## src/rtl/stripe_pkg.sv

```systemverilog
`default_nettype none
// ============================================================================
//  Module      : stripe_pkg
//  Description : Shared types and constants for the two-lane byte striper:
//                FSM state encoding, lane-mode codes and width defaults.
//  Revision    : 1.0 - initial release
// ============================================================================
package stripe_pkg;

    localparam int DW_DEFAULT = 8;
    localparam int CW_DEFAULT = 16;

    // Lane-mode codes, bit0 = lane 0 enabled, bit1 = lane 1 enabled
    localparam logic [1:0] MODE_OFF  = 2'b00;
    localparam logic [1:0] MODE_L0   = 2'b01;
    localparam logic [1:0] MODE_L1   = 2'b10;
    localparam logic [1:0] MODE_BOTH = 2'b11;

    typedef enum logic [1:0] {
        IDLE = 2'd0,
        L0   = 2'd1,
        L1   = 2'd2
    } state_t;

endpackage : stripe_pkg
`default_nettype wire

```

## src/rtl/stripe_ctrl_if.sv

```systemverilog
`default_nettype none
// ============================================================================
//  Module      : stripe_ctrl_if
//  Description : Byte input and two-lane output bundle of the striper.
//                master = byte source / lane consumer, slave = striper.
//  Revision    : 1.0 - initial release
// ============================================================================
interface stripe_ctrl_if
    import stripe_pkg::*;
#(
    parameter int DW = DW_DEFAULT,
    parameter int CW = CW_DEFAULT
);
    logic [DW-1:0] data_in;
    logic          valid_in;
    logic [1:0]    lane_en;
    logic          flush;
    logic [DW-1:0] lane_0;
    logic [DW-1:0] lane_1;
    logic          valid_0;
    logic          valid_1;
    logic [CW-1:0] cnt_0;
    logic [CW-1:0] cnt_1;
    logic [7:0]    drop_cnt;
    logic          sel;

    modport master (
        output data_in, valid_in, lane_en, flush,
        input  lane_0, lane_1, valid_0, valid_1, cnt_0, cnt_1, drop_cnt, sel
    );

    modport slave (
        input  data_in, valid_in, lane_en, flush,
        output lane_0, lane_1, valid_0, valid_1, cnt_0, cnt_1, drop_cnt, sel
    );

endinterface : stripe_ctrl_if
`default_nettype wire

```

## src/rtl/lane_counter.sv

```systemverilog
`default_nettype none
// ============================================================================
//  Module      : lane_counter
//  Description : CW-bit wrapping event counter with synchronous clear.
//  Revision    : 1.0 - initial release
// ============================================================================
module lane_counter
    import stripe_pkg::*;
#(
    parameter int CW = CW_DEFAULT
) (
    input  wire logic          clk_2f,
    input  wire logic          i_clr,
    input  wire logic          i_inc,
    output logic      [CW-1:0] o_cnt
);

    logic [CW-1:0] r_cnt;

    // Count one per inc pulse; rolls over silently at full scale
    always_ff @(posedge clk_2f) begin
        if (i_clr) begin
            r_cnt <= '0;
        end else if (i_inc) begin
            r_cnt <= r_cnt + CW'(1);
        end
    end

    assign o_cnt = r_cnt;

endmodule : lane_counter
`default_nettype wire

```

## src/rtl/stripe_ctrl.sv

```systemverilog
`default_nettype none
// ============================================================================
//  Module      : stripe_ctrl
//  Description : Stripes an incoming byte stream across two output lanes.
//                The lane mode is latched only at pair boundaries (next
//                state L0) so a pair started on lane 0 always completes on
//                lane 1 before a new lane_en takes effect.
//  Revision    : 1.0 - initial release
// ============================================================================
module stripe_ctrl
    import stripe_pkg::*;
#(
    parameter int DW = DW_DEFAULT,
    parameter int CW = CW_DEFAULT
) (
    input  wire logic   clk_2f,
    input  wire logic   reset,
    stripe_ctrl_if.slave bus
);

    state_t        r_state;
    logic [1:0]    r_mode;
    logic [DW-1:0] r_lane_0;
    logic [DW-1:0] r_lane_1;
    logic          r_valid_0;
    logic          r_valid_1;
    logic [7:0]    r_drop_cnt;
    logic          r_sel;

    state_t        w_state_nxt;
    logic          w_disp_0;
    logic          w_disp_1;
    logic          w_drop;
    logic [CW-1:0] w_cnt_0;
    logic [CW-1:0] w_cnt_1;

    // Next-state and dispatch decode; idle cycles hold the state
    always_comb begin
        w_state_nxt = r_state;
        w_disp_0    = 1'b0;
        w_disp_1    = 1'b0;
        w_drop      = 1'b0;
        case (r_state)
            IDLE: w_state_nxt = L0;
            L0, L1: begin
                if (bus.valid_in) begin
                    case (r_mode)
                        MODE_BOTH: begin
                            if (r_state == L1) begin
                                w_disp_1    = 1'b1;
                                w_state_nxt = L0;
                            end else begin
                                w_disp_0    = 1'b1;
                                w_state_nxt = L1;
                            end
                        end
                        MODE_L0: begin
                            w_disp_0    = 1'b1;
                            w_state_nxt = L0;
                        end
                        MODE_L1: begin
                            w_disp_1    = 1'b1;
                            w_state_nxt = L0;
                        end
                        default: begin
                            w_drop      = 1'b1;
                            w_state_nxt = L0;
                        end
                    endcase
                end
                // The current byte still goes out per the old state
                if (bus.flush) begin
                    w_state_nxt = L0;
                end
            end
            default: w_state_nxt = IDLE;
        endcase
    end

    // State register, mode latch and registered lane outputs
    always_ff @(posedge clk_2f) begin
        if (reset) begin
            r_state    <= IDLE;
            r_mode     <= MODE_BOTH;
            r_lane_0   <= '0;
            r_lane_1   <= '0;
            r_valid_0  <= 1'b0;
            r_valid_1  <= 1'b0;
            r_drop_cnt <= '0;
            r_sel      <= 1'b0;
        end else begin
            r_state   <= w_state_nxt;
            r_sel     <= (w_state_nxt == L1);
            r_valid_0 <= w_disp_0;
            r_valid_1 <= w_disp_1;
            if (w_state_nxt == L0) begin
                r_mode <= bus.lane_en;
            end
            if (w_disp_0) begin
                r_lane_0 <= bus.data_in;
            end
            if (w_disp_1) begin
                r_lane_1 <= bus.data_in;
            end
            if (w_drop && (r_drop_cnt != 8'hFF)) begin
                r_drop_cnt <= r_drop_cnt + 8'd1;
            end
        end
    end

    lane_counter #(.CW(CW)) u_cnt_0 (
        .clk_2f (clk_2f),
        .i_clr  (reset),
        .i_inc  (w_disp_0),
        .o_cnt  (w_cnt_0)
    );

    lane_counter #(.CW(CW)) u_cnt_1 (
        .clk_2f (clk_2f),
        .i_clr  (reset),
        .i_inc  (w_disp_1),
        .o_cnt  (w_cnt_1)
    );

    assign bus.lane_0   = r_lane_0;
    assign bus.lane_1   = r_lane_1;
    assign bus.valid_0  = r_valid_0;
    assign bus.valid_1  = r_valid_1;
    assign bus.cnt_0    = w_cnt_0;
    assign bus.cnt_1    = w_cnt_1;
    assign bus.drop_cnt = r_drop_cnt;
    assign bus.sel      = r_sel;

endmodule : stripe_ctrl
`default_nettype wire

```

## src/flat_wrapper.sv

```systemverilog
// flat-port wrapper written by rule: the top's interface ports become plain ports
module stripe_ctrl_flat import stripe_pkg::*;
#(
    parameter int DW = DW_DEFAULT,
    parameter int CW = CW_DEFAULT
)
  (clk_2f, reset, bus_data_in, bus_valid_in, bus_lane_en, bus_flush, bus_lane_0, bus_lane_1, bus_valid_0, bus_valid_1, bus_cnt_0, bus_cnt_1, bus_drop_cnt, bus_sel);
  stripe_ctrl_if #(.DW(DW), .CW(CW)) bus_i ();
  input  wire logic clk_2f;
  input  wire logic reset;
  input wire logic [$bits(bus_i.data_in)-1:0] bus_data_in;
  input wire logic [$bits(bus_i.valid_in)-1:0] bus_valid_in;
  input wire logic [$bits(bus_i.lane_en)-1:0] bus_lane_en;
  input wire logic [$bits(bus_i.flush)-1:0] bus_flush;
  output wire logic [$bits(bus_i.lane_0)-1:0] bus_lane_0;
  output wire logic [$bits(bus_i.lane_1)-1:0] bus_lane_1;
  output wire logic [$bits(bus_i.valid_0)-1:0] bus_valid_0;
  output wire logic [$bits(bus_i.valid_1)-1:0] bus_valid_1;
  output wire logic [$bits(bus_i.cnt_0)-1:0] bus_cnt_0;
  output wire logic [$bits(bus_i.cnt_1)-1:0] bus_cnt_1;
  output wire logic [$bits(bus_i.drop_cnt)-1:0] bus_drop_cnt;
  output wire logic [$bits(bus_i.sel)-1:0] bus_sel;
  assign bus_i.data_in = bus_data_in;
  assign bus_i.valid_in = bus_valid_in;
  assign bus_i.lane_en = bus_lane_en;
  assign bus_i.flush = bus_flush;
  assign bus_lane_0 = bus_i.lane_0;
  assign bus_lane_1 = bus_i.lane_1;
  assign bus_valid_0 = bus_i.valid_0;
  assign bus_valid_1 = bus_i.valid_1;
  assign bus_cnt_0 = bus_i.cnt_0;
  assign bus_cnt_1 = bus_i.cnt_1;
  assign bus_drop_cnt = bus_i.drop_cnt;
  assign bus_sel = bus_i.sel;
  stripe_ctrl #(.DW(DW), .CW(CW)) u_core (.clk_2f(clk_2f), .reset(reset), .bus(bus_i));
endmodule
```

## config.mk

```make
export PLATFORM = asap7
export DESIGN_NAME = stripe_ctrl_flat
export DESIGN_NICKNAME = d
export VERILOG_FILES = /design/src/rtl/stripe_pkg.sv /design/src/rtl/stripe_ctrl_if.sv /design/src/rtl/lane_counter.sv /design/src/rtl/stripe_ctrl.sv /design/src/flat_wrapper.sv
export SDC_FILE = /design/constraint.sdc
export NUM_CORES = 1
export LEC_CHECK = 0
export BUFFER_PORTS_ARGS = -buffer_cell BUFx2_ASAP7_75t_R
export CAP_MARGIN = 5
export CORE_AREA = 1 1 9.4 10.4
export CORNER = TC
export CTS_CLUSTER_SIZE = 14
export DETAILED_ROUTE_END_ITERATION = 12
export DIE_AREA = 0 0 10.4 11.4
export PLACE_DENSITY_LB_ADDON = 0.15
export SYNTH_ARGS = -nofsm -noshare
export SYNTH_HDL_FRONTEND = slang
export SYNTH_SLANG_ARGS = --single-unit
```

## constraint.sdc

```tcl
# times in ps, capacitances in fF
create_clock -name clk_2f -period 620 [get_ports clk_2f]
set_clock_uncertainty 5 [all_clocks]
set_input_delay 124 -clock clk_2f [delete_from_list [all_inputs] [get_ports clk_2f]]
set_output_delay 124 -clock clk_2f [all_outputs]
set_load 1 [all_outputs]
```

==> summary.md, run 1 <==
| Metric | Value |
|---|---|
| Status | `completed` |
| Remaining antenna violation count | `0` |
| M3 wire len | `approximately 370 um` |
| Max clock buf depth | `2` |
| Crit Path Max Fanout | `22` |
| DP Worst Slack | `approximately 230 ps` |
| Hold EP | `u_core.u_cnt_1.o_cnt[15]` |
| Final net count | `roughly 440` |
| Die area | `around 120 um^2` |
| Global route overflow | `0` |
| Crit path launch type | `flip-flop` |
| Detailed-routing wirelength on M2 | `between 200 and 300 um` |
| FMAX | `roughly 3000 MHz` |
| Final Critical Period | `roughly 330 ps` |
| Most common cell in the synthesized netlist | `INVx1` |
| Distinct cells, synth | `23` |
| Num CTS Buffers | `9` |
| Root Driver | `BUFx2` |
| Clock transition at the registers of the reported paths | `between 30 and 40 ps` |
| M4 Usage GRT | `~2.5%` |
| Worst Slack Setup Final | `approximately 290 ps` |
| Max-Cap Viols | `0` |
| Initial DRC Count | `between 60 and 70` |
| Antenna cells | `0` |
| Post-CTS setup buffer count | `0` |
| Crit-path leading delay family | `simple AND/OR/NAND/NOR gates` |
| Share of cells above drive strength 1 | `between 30% and 40%` |
| WHS Path Cells | `3` |
| Worst R2R End | `u_core.u_cnt_1.o_cnt[11]` |
| M3 usage | `between 10% and 20%` |
| Synth Area per Inst | `roughly 0.12 um^2` |
| Core region area | `~77 um^2` |
| Detailed placer's ending HPWL | `about 560 um` |
| 1st-pass router iterations | `3` |
| Port bufs | `~70` |
| Share of the synthesized area in the top cell type | `41.0%` |
| Critical path buffer and inverter count | `1` |
| Slew headroom | `about two fifths` |
| GP Congestion | `approximately 0.54` |
| I/O pins | `between 70 and 80` |
| Crit-path slowest cell | `AO21x1` |
| CTS tree | `done` |
| List of most frequent post-synthesis cells | `66 x INVx1, 62 x DFFHQNx1, 32 x NAND2x1, 24 x OA211x2, 24 x OAI21x1` |
| DR DRC count | `0` |
| Number of global-route vias before repair | `between 3000 and 4000` |
| Gr usage total | `between 8 and 9%` |
| Drt via density | `6.44` |
| Critical path type | `flip-flop to flip-flop` |
| HP Class | `flip-flop to flip-flop` |
| Synth area leader | `DFFHQNx1` |
| Main flop type after synthesis | `DFFHQNx1` |
| WP data arrival | `between 300 and 400 ps` |
| Die width | `about 10 um` |
| # setup viols final | `0` |
| WL per Instance | `around 1.5 um` |
| Synthesis Warnings | `1` |
| Post_cts resized | `0` |
| Reg2reg setup slack | `~290 ps` |
| Critical Path RT | `around 660 ps` |
| Critical-path cell list | `INVx1, OR3x1, AO21x1, OR4x1, NAND2x1` |
| Hold Violations, Final | `0` |
| Worst skew pair latency | `approximately 64 ps` |
| First-pass GRT wire length | `1.32 mm` |
| Static Leak | `0.0485 uW` |
| P&R area growth vs syn | `17.8%` |
| Slew Viols, Final | `0` |
| DR vias | `3195` |
| Die Height | `11.4 um` |
| Crit-path max cell delay | `about 90 ps` |
| CTS Sinks | `62` |
| Max H-tree Level | `3` |
| Final TNS setup | `0 ps` |
| R2r startpoint | `u_core.r_state[1]` |
| Total wire length | `766 um` |
| Worst vdd ir | `approximately 1400 uV` |
| Synthesized area | `around 44 um^2` |
| RSZ-0062 raised after global routing | `no` |
| Largest cells by area after synthesis | `DFFHQNx1 41%, INVx1 6.5%, NAND2x1 6.4%, OA211x2 6.4%, OAI21x1 6.4%` |
| Critical Path Sink Type | `flip-flop` |
| R2r worst-path depth | `5` |
| Largest net degree at the start of global routing | `27` |
| Row cnt | `34` |
| Gate count of the mapped netlist | `roughly 360` |
| WL M4 | `58 um` |
| Routing usage on M2 | `17.5%` |
| FF+latch count, synth | `62` |
| HP Start | `u_core.u_cnt_1.o_cnt[15]` |
| Pwr dens | `~4600 nW/um^2` |
| Synth Net Count | `370` |
| Post-synth ARST share | `0%` |
| Final worst path period share | `53.7%` |
| Grt peak-use layer | `M2` |
| Sequential cell area fraction in the yosys report | `between 40% and 50%` |
| Post-CTS Hold Fix Bufs | `0` |
| Slew @ Worst Pin | `between 150 and 200 ps` |
| Starting density of the core | `about 57%` |
-- cell usage in the layout, fill, tap and decap left out, types with 8 or more instances in the layout --
master	instances
AND3x1	14
AO21x1	11
AOI21x1	8
BUFx2	81
DFFHQNx1	62
INVx1	66
NAND2x1	32
NOR2x1	15
OA211x2	24
OAI21x1	24
OR2x2	9
OR3x1	21
OR4x1	17
-- worst max path at each step --
stage | start | endpoint | slack (ps) | depth (start not counted)
3_3_place_gp | bus_valid_in | u_core.u_cnt_0.o_cnt[14] | 234 | 6
2_1_floorplan | bus_valid_in | u_core.u_cnt_0.o_cnt[15] | 295 | 7
4_1_cts | u_core.r_state[1] | u_core.u_cnt_1.o_cnt[11] | 289 | 5
6_report | u_core.r_state[1] | u_core.u_cnt_1.o_cnt[11] | 287 | 5
3_5_place_dp | bus_valid_in | u_core.u_cnt_0.o_cnt[14] | 231 | 6
5_1_grt | u_core.r_state[1] | u_core.u_cnt_1.o_cnt[11] | 274 | 5
-- sequential cells by signal, summed over array words and instances (netlist names) --
register and count:
u_core.u_cnt_0.o_cnt 16, u_core.bus.lane_1 8, u_core.bus.drop_cnt 8, u_core.u_cnt_1.o_cnt 16
u_core.bus.valid_0 1, u_core.bus.lane_0 8, u_core.r_mode 2, u_core.r_state 2
u_core.bus.valid_1 1
-- cells by family after synthesis --
| group | after synthesis | synth area share [%] |
|---|---|---|
| buf+inv | 84 | 9.96 |
| compound gates | 75 | 19.5 |
| simple gates | 127 | 26.7 |
| xor+xnor | 8 | 2.91 |
| flops | 62 | 41.0 |
-- area by class of cell --
class	count	area, um^2
flip-flops and latches	62	18.1
inverters	66	2.89
repair buffers	74	5.42
fillers	448	24.9
clock inverters	5	0.423
multi-input cells	210	21.6
well taps	68	1.98
clock buffers	11	1.53
-- worst reg2reg max path, stage delays in order, from the launching register on --
cell	delay (ps)
DFFHQNx1	77
INVx1	29
OR3x1	44
AO21x1	89
OR4x1	62
NAND2x1	12
-- per-stage QoR --
step | utilization (%) | cell area (um^2) | total power (uW) | hold slack (ps) | instances
after floorplan | - | 44.1 | 141 | 59.3 | 356
after global placement | 65.0 | 50.0 | 146 | 61.6 | 480
after detailed placement | 65.0 | 50.0 | 146 | 62.5 | 480
after CTS | 67.6 | 51.9 | 240 | 61.6 | 496
after global routing | 67.6 | 51.9 | 245 | 64.0 | 496
final | 67.6 | 51.9 | 239 | 62.0 | 496
-- where the power goes --
part           switching, uW  leakage [uW]  internal [uW]
Combinational           9.01        0.0323           8.18
Sequential              2.58        0.0136            121
Clock                   48.1       0.00253           50.4
-- routing by layer --
metal | vias up | part of all wire, %
M7 | - | 0
M1 | 1320 | -
M5 | 0 | 5.9
M2 | 1667 | 38
M6 | 0 | 0
M4 | 51 | 7.6
M3 | 157 | 48
(Power assumes the default switching activity.)
==> run 2, diff against run 1 <==
Settings changed: ABC_AREA set to 1, CORE_AREA 1 1 9.4 10.4 to 1 1 10 11.1, DIE_AREA 0 0 10.4 11.4 to 0 0 11 12.1.
Clock period 620 ps to 330 ps, I/O delays scaled along.
==> run 2 against run 1 <==
Sequential power rose by 89%. Setup slack got worse by 240 ps. Combinational power rose to 2.7 times the previous value. First-iteration DRC count down 24%. Hold slack got worse by 46 ps. Core utilization decreased by 4.4 points. Critical path type unchanged. Critical endpoint is now u_core.u_cnt_1.o_cnt[13]. Largest cell class unchanged. Largest power group unchanged.
==> summary.md, run 2 <==
| Metric | Value |
|---|---|
| Placed inst area | `roughly 55 um^2` |
| Slew @ Worst Pin | `around 120 ps` |
| P&R area growth vs syn | `17.7%` |
| Max H-tree Level | `3` |
| Worst vdd ir | `about 2800 uV` |
| Post-route insts no fill | `around 550` |
| Post_cts resized | `0` |
| Worst R2R End | `u_core.u_cnt_1.o_cnt[13]` |
| Largest net degree at the start of global routing | `40` |
| Worst Slack Setup Final | `around 46 ps` |
| Global route overflow | `0` |
| Antenna cells | `0` |
| R2r startpoint | `u_core.u_cnt_1.o_cnt[0]` |
| WHS Path Cells | `3` |
| Most frequent cells in the layout | `82 x BUFx2, 72 x INVx1, 62 x DFFHQNx1, 48 x NOR2x1, 39 x NAND2x1` |
| Final worst path period share | `85.9%` |
| Final net count | `just under 500` |
| Max clock buf depth | `2` |
| HP Start | `bus_lane_en[0]` |
| Synthesis Warnings | `1` |
| WL per Instance | `roughly 1.5 um` |
| Largest cells by area after synthesis | `DFFHQNx1 38%, NOR2x1 8.7%, OA21x2 7.2%, NAND2x1 7.1%, INVx1 6.6%` |
| Post-Layout Inst Area | `roughly 57 um^2` |
| HP Class | `input port to flip-flop` |
| Die width | `11 um` |
| Final Critical Period | `284 ps` |
| Most common cell after layout, fill and taps aside | `BUFx2` |
| Pwr dens | `around 8000 nW/um^2` |
| Critical Path Sink Type | `flip-flop` |
| Core region area | `89.6 um^2` |
| 1st-pass router iterations | `4` |
| CTS Sinks | `62` |
| Sequential cell area fraction in the yosys report | `a little under two fifths` |
| RSZ-0062 raised after global routing | `no` |
| R2r worst-path depth | `8` |
| Crit Path Max Fanout | `7` |
| Post-CTS Hold Fix Bufs | `0` |
| Synth Net Count | `409` |
| Port bufs | `72` |
| Distinct cells, synth | `28` |
| Most common cell in the synthesized netlist | `INVx1` |
| Hold EP | `u_core.r_mode[0]` |
| First-pass GRT wire length | `between 1 and 1.5 mm` |
| Number of global-route vias before repair | `3260` |
| I/O pins | `73` |
| Post-CTS setup buffer count | `0` |
| CTS tree | `done` |
| Crit path launch type | `flip-flop` |
| Synthesized area | `between 40 and 50 um^2` |
| Static Leak | `0.0506 uW` |
| Synth area leader | `DFFHQNx1` |
| Total wire length | `approximately 840 um` |
| WP data arrival | `around 330 ps` |
| Share of the synthesized area in the top cell type | `roughly 38%` |
| Status | `completed` |
| Critical path type | `flip-flop to flip-flop` |
| Max-Cap Viols | `0` |
| Reg2reg setup slack | `between 40 and 50 ps` |
| Critical Path RT | `about 370 ps` |
| DR vias | `3400` |
| List of most frequent post-synthesis cells | `72 x INVx1, 62 x DFFHQNx1, 48 x NOR2x1, 39 x NAND2x1, 34 x OA21x2` |
| FMAX | `around 3500 MHz` |
| Clock transition at the registers of the reported paths | `roughly 31 ps` |
| Gate count of the mapped netlist | `roughly 400` |
| Die area | `133 um^2` |
| Starting density of the core | `between 50 and 60%` |
| Hold Violations, Final | `0` |
| DP Worst Slack | `50.9 ps` |
| Detailed placer's ending HPWL | `about 630 um` |
| # setup viols final | `0` |
| Slew Viols, Final | `0` |
| Root Driver | `BUFx2` |
| Share of cells above drive strength 1 | `between 30% and 40%` |
| Initial DRC Count | `between 50 and 60` |
| Num CTS Buffers | `9` |
| Final core utilization | `63.2%` |
| FF+latch count, synth | `62` |
| Slew headroom | `63.2%` |
| Post-synth ARST share | `0%` |
| Main flop type after synthesis | `DFFHQNx1` |
| Remaining antenna violation count | `0` |
| Synth Area per Inst | `~0.12 um^2` |
| Row cnt | `37` |
| GP Congestion | `between 0.5 and 0.6` |
| Gr usage total | `8.03%` |
| Drt via density | `between 6 and 7` |
| Die Height | `approximately 12 um` |
| Worst skew pair latency | `around 62 ps` |
| Final TNS setup | `0 ps` |
| Post-Place Cells | `533` |
| DR DRC count | `0` |
[run 2: changes by cell type after synthesis, moves of 16 or more]
cell / before / now
AOI21x1: 8 / 27
OA21x2: 6 / 34
OA211x2: 24 / 0
OR4x1: 17 / 1
OR3x1: 21 / 5
NOR2x1: 15 / 48
[run 2: power by group]
part	leakage [uW]	total, uW	internal (uW)	switching, uW
registers	0.0136	233	229	3.38
logic	0.0348	47.1	20.8	26.3
clock network	0.00223	173	92.0	81.3
[run 2: logic make-up after synthesis]
| group | after synthesis | share of synthesized area [%] |
|---|---|---|
| AND/OR/NAND/NOR | 143 | 29.1 |
| flip-flops | 62 | 37.6 |
| buffers and inverters | 88 | 9.19 |
| XOR/XNOR | 8 | 2.67 |
| AO/OA/AOI/OAI | 94 | 21.5 |
[run 2: through the flow]
stage          power [uW]  hold slack [ps]
2_1_floorplan         280             50.5
3_3_place_gp          290             52.1
3_5_place_dp          290             53.2
4_1_cts               455             13.8
5_1_grt               466             8.90
6_report              453             16.1
[run 2: per-layer routing]
layer	global-route usage, %	vias to the layer above	wire length, um
M1	-	1389	-
M2	17.3	1801	327
M3	15.4	163	397
M4	3.34	47	72
M5	3.40	0	38
M6	0	0	0
M7	0	-	0
[run 2: how the worst max path moves through the flow]
stage / from / endpoint / slack [ps] / depth (start not counted)
5_1_grt: u_core.u_cnt_1.o_cnt[0] / u_core.u_cnt_1.o_cnt[13] / 35 / 8
4_1_cts: u_core.u_cnt_1.o_cnt[8] / bus_cnt_1[8] / 46 / 2
2_1_floorplan: u_core.u_cnt_1.o_cnt[0] / u_core.u_cnt_1.o_cnt[13] / 67 / 8
3_5_place_dp: u_core.u_cnt_1.o_cnt[0] / u_core.u_cnt_1.o_cnt[13] / 51 / 8
3_3_place_gp: u_core.u_cnt_1.o_cnt[0] / u_core.u_cnt_1.o_cnt[13] / 57 / 8
6_report: u_core.u_cnt_1.o_cnt[0] / u_core.u_cnt_1.o_cnt[13] / 46 / 8
[run 2: layout make-up]
cell class	instances	area [um^2]
flip-flops and latches	62	18.1
multi-input cells	245	25.6
clock inverters	1	0.0729
repair buffers	77	5.69
inverters	75	3.32
clock buffers	14	1.69
fillers	539	33.0
well taps	74	2.16
[run 2: critical path: stages (launching register included)]
cell and delay [ps]:
DFFHQNx1 73, NOR2x2 26, NAND2x2 31, INVx1 20
NAND2x1 27, NOR2x1 28, NAND2x1 27, OAI21x1 15
AOI21x1 17
==> run 3, diff against run 2 <==
Settings changed: ABC_AREA 1 to not set, CORE_AREA 1 1 10 11.1 to 1 1 9.7 10.7, DIE_AREA 0 0 11 12.1 to 0 0 10.7 11.7.
Clock period 330 ps to 290 ps, I/O delays scaled along.
==> run 3 against run 2 <==
Hold slack got worse by 8.3 ps. Highest routed layer unchanged. Sequential cell count did not move. Clock-buffer cell count shrank 3. Critical path type unchanged. Sequential power is 13% higher. Critical endpoint is now u_core.u_cnt_0.o_cnt[8].
==> summary.md, run 3 (synthesis gave the netlist of run 1 again) <==
| Metric | Value |
|---|---|
| Status | `completed` |
| Most common cell after layout, fill and taps aside | `BUFx2` |
| Slew headroom | `between 70% and 80%` |
| Max clock buf depth | `2` |
| Detailed placer's ending HPWL | `just under 600 um` |
| Num CTS Buffers | `9` |
| Gr usage total | `under 10%` |
| Number of global-route vias before repair | `approximately 3200` |
| Die Height | `approximately 12 um` |
| Starting density of the core | `about 54%` |
| GP Congestion | `roughly 0.55` |
| Critical-path cell list | `OR4x1, OR5x1, AO21x1, BUFx6f, OR4x1, NAND2x1` |
| Root Driver | `BUFx2` |
| Largest net degree at the start of global routing | `30` |
| Final TNS setup | `0 ps` |
| Remaining antenna violation count | `0` |
| Worst vdd ir | `3510 uV` |
| Max-Cap Viols | `0` |
| Crit-path leading delay family | `simple AND/OR/NAND/NOR gates` |
| Crit-path max cell delay | `approximately 60 ps` |
| Hold Violations, Final | `0` |
| Crit path launch type | `flip-flop` |
| Crit Path Max Fanout | `17` |
| Clock transition at the registers of the reported paths | `around 36 ps` |
| Pwr dens | `around 9500 nW/um^2` |
| Reg area | `roughly 18 um^2` |
| Crit-path slowest cell | `DFFHQNx1` |
| Drt via density | `roughly 6.3` |
| Power share of the combinational group | `7.9%` |
| CTS Sinks | `62` |
| FMAX | `3660 MHz` |
| Post-CTS Hold Fix Bufs | `0` |
| Total Power | `a little over 500 uW` |
| Crit-path most repeated cell | `OR4x1` |
| Fill cell count | `around 460` |
| Worst skew pair latency | `64 ps` |
| Port bufs | `just over 70` |
| Worst Slack Setup Final | `16.7 ps` |
| 1st-pass router iterations | `3` |
| Global route overflow | `0` |
| Post-route insts no fill | `~520` |
| Critical Path Sink Type | `flip-flop` |
| P_sw | `~130 uW` |
| Critical Path RT | `336 ps` |
| I/O pins | `73` |
| Max H-tree Level | `3` |
| CTS tree | `done` |
| Switching part of the total | `~25%` |
| Final net count | `roughly 460` |
| Post-Place Cells | `506` |
| Critical path type | `flip-flop to flip-flop` |
| Most frequent cells in the layout | `81 x BUFx2, 66 x INVx1, 62 x DFFHQNx1, 32 x NAND2x1` |
| Final worst path period share | `94.2%` |
| Initial DRC Count | `97` |
| Sequential power share | `50.8%` |
| # setup viols final | `0` |
| HP Class | `input port to flip-flop` |
| Die area | `between 100 and 150 um^2` |
| Core region area | `81.6 um^2` |
| Final Critical Period | `roughly 270 ps` |
| DR DRC count | `0` |
| Int Power | `386 uW` |
| Slew @ Worst Pin | `about 73 ps` |
| Total wire length | `approximately 800 um` |
| DR vias | `3285` |
| Static Leak | `around 0.053 uW` |
| WP data arrival | `around 320 ps` |
| Post-CTS setup buffer count | `0` |
| Share of cells above drive strength 1 | `between 30 and 40%` |
| RSZ-0062 raised after global routing | `no` |
| Clk network pwr share | `between 40% and 50%` |
| First-pass GRT wire length | `approximately 1.3 mm` |
| Post_cts resized | `0` |
| WL per Instance | `approximately 1.5 um` |
| Row cnt | `35` |
| Antenna cells | `0` |
| Die width | `10.7 um` |
| DP Worst Slack | `15.0 ps` |
| Slew Viols, Final | `0` |
| P&R area growth vs syn | `23.1%` |
| Critical path buffer and inverter count | `1` |
| Footprint of the multi-input gates | `between 20 and 25 um^2` |
-- run 3: changes by cell type in the layout (fill, tap and decap cells not counted), moves of 16 or more --
cell / previous run / this run
BUFx3: 5 / 23
OR3x1: 5 / 21
AOI21x1: 27 / 8
OA21x2: 34 / 6
NOR2x1: 48 / 15
OR4x1: 1 / 17
OA211x2: 0 / 24
-- run 3: cell type report --
class                           instances  area share (%)
Inverter                               66            5.32
Clock buffer                           11            2.82
Tap cell                               70            3.76
Multi-Input combinational cell        210            39.8
Sequential cell                        62            33.3
Clock inverter                          5           0.779
Timing Repair Buffer                   98            14.2
-- run 3: power by group through the flow --
stage	Clock [uW]	Sequential (uW)	Combinational [uW]
global route	221	263	43.3
detailed placement	0	274	41.0
finish	213	263	41.0
floorplan	0	274	26.3
global placement	0	274	40.7
CTS	214	263	41.3
-- run 3: worst reg2reg max path, delay by kind of cell (launching register included) --
kind,cells,stage delay [ps]
AOI/OAI and AO/OA,1,26
and+or+nand+nor,4,146
DFF,1,59
buffers and inverters,1,26
-- run 3: metal layers --
layer | track usage, % | wire length (um)
M2 | 17.2 | 307
M3 | 15.5 | 377
M4 | 2.83 | 71
M5 | 3.66 | 41
M6 | 0 | 0
M7 | 0 | 0
-- run 3: path summary, 6_finish.rpt --
path	startpoint	endpoint	slack (ps)	cells past startpoint
setup / recovery	u_core.u_cnt_0.o_cnt[5]	u_core.u_cnt_0.o_cnt[8]	17	6
hold / removal	bus_flush	u_core.r_state[1]	8	3
setup reg to reg	u_core.u_cnt_0.o_cnt[5]	u_core.u_cnt_0.o_cnt[8]	17	6
hold reg to reg	u_core.u_cnt_0.o_cnt[15]	u_core.u_cnt_0.o_cnt[15]	60	3
-- run 3: through the flow --
stage | instance area (um^2) | hold WS (ps) | utilization, %
after floorplan | 44.1 | 59.2 | -
after global placement | 52.3 | 60.7 | 64.1
after detailed placement | 52.3 | 61.1 | 64.1
after CTS | 54.3 | 5.54 | 66.5
after global routing | 54.3 | 4.95 | 66.5
final | 54.3 | 7.75 | 66.5
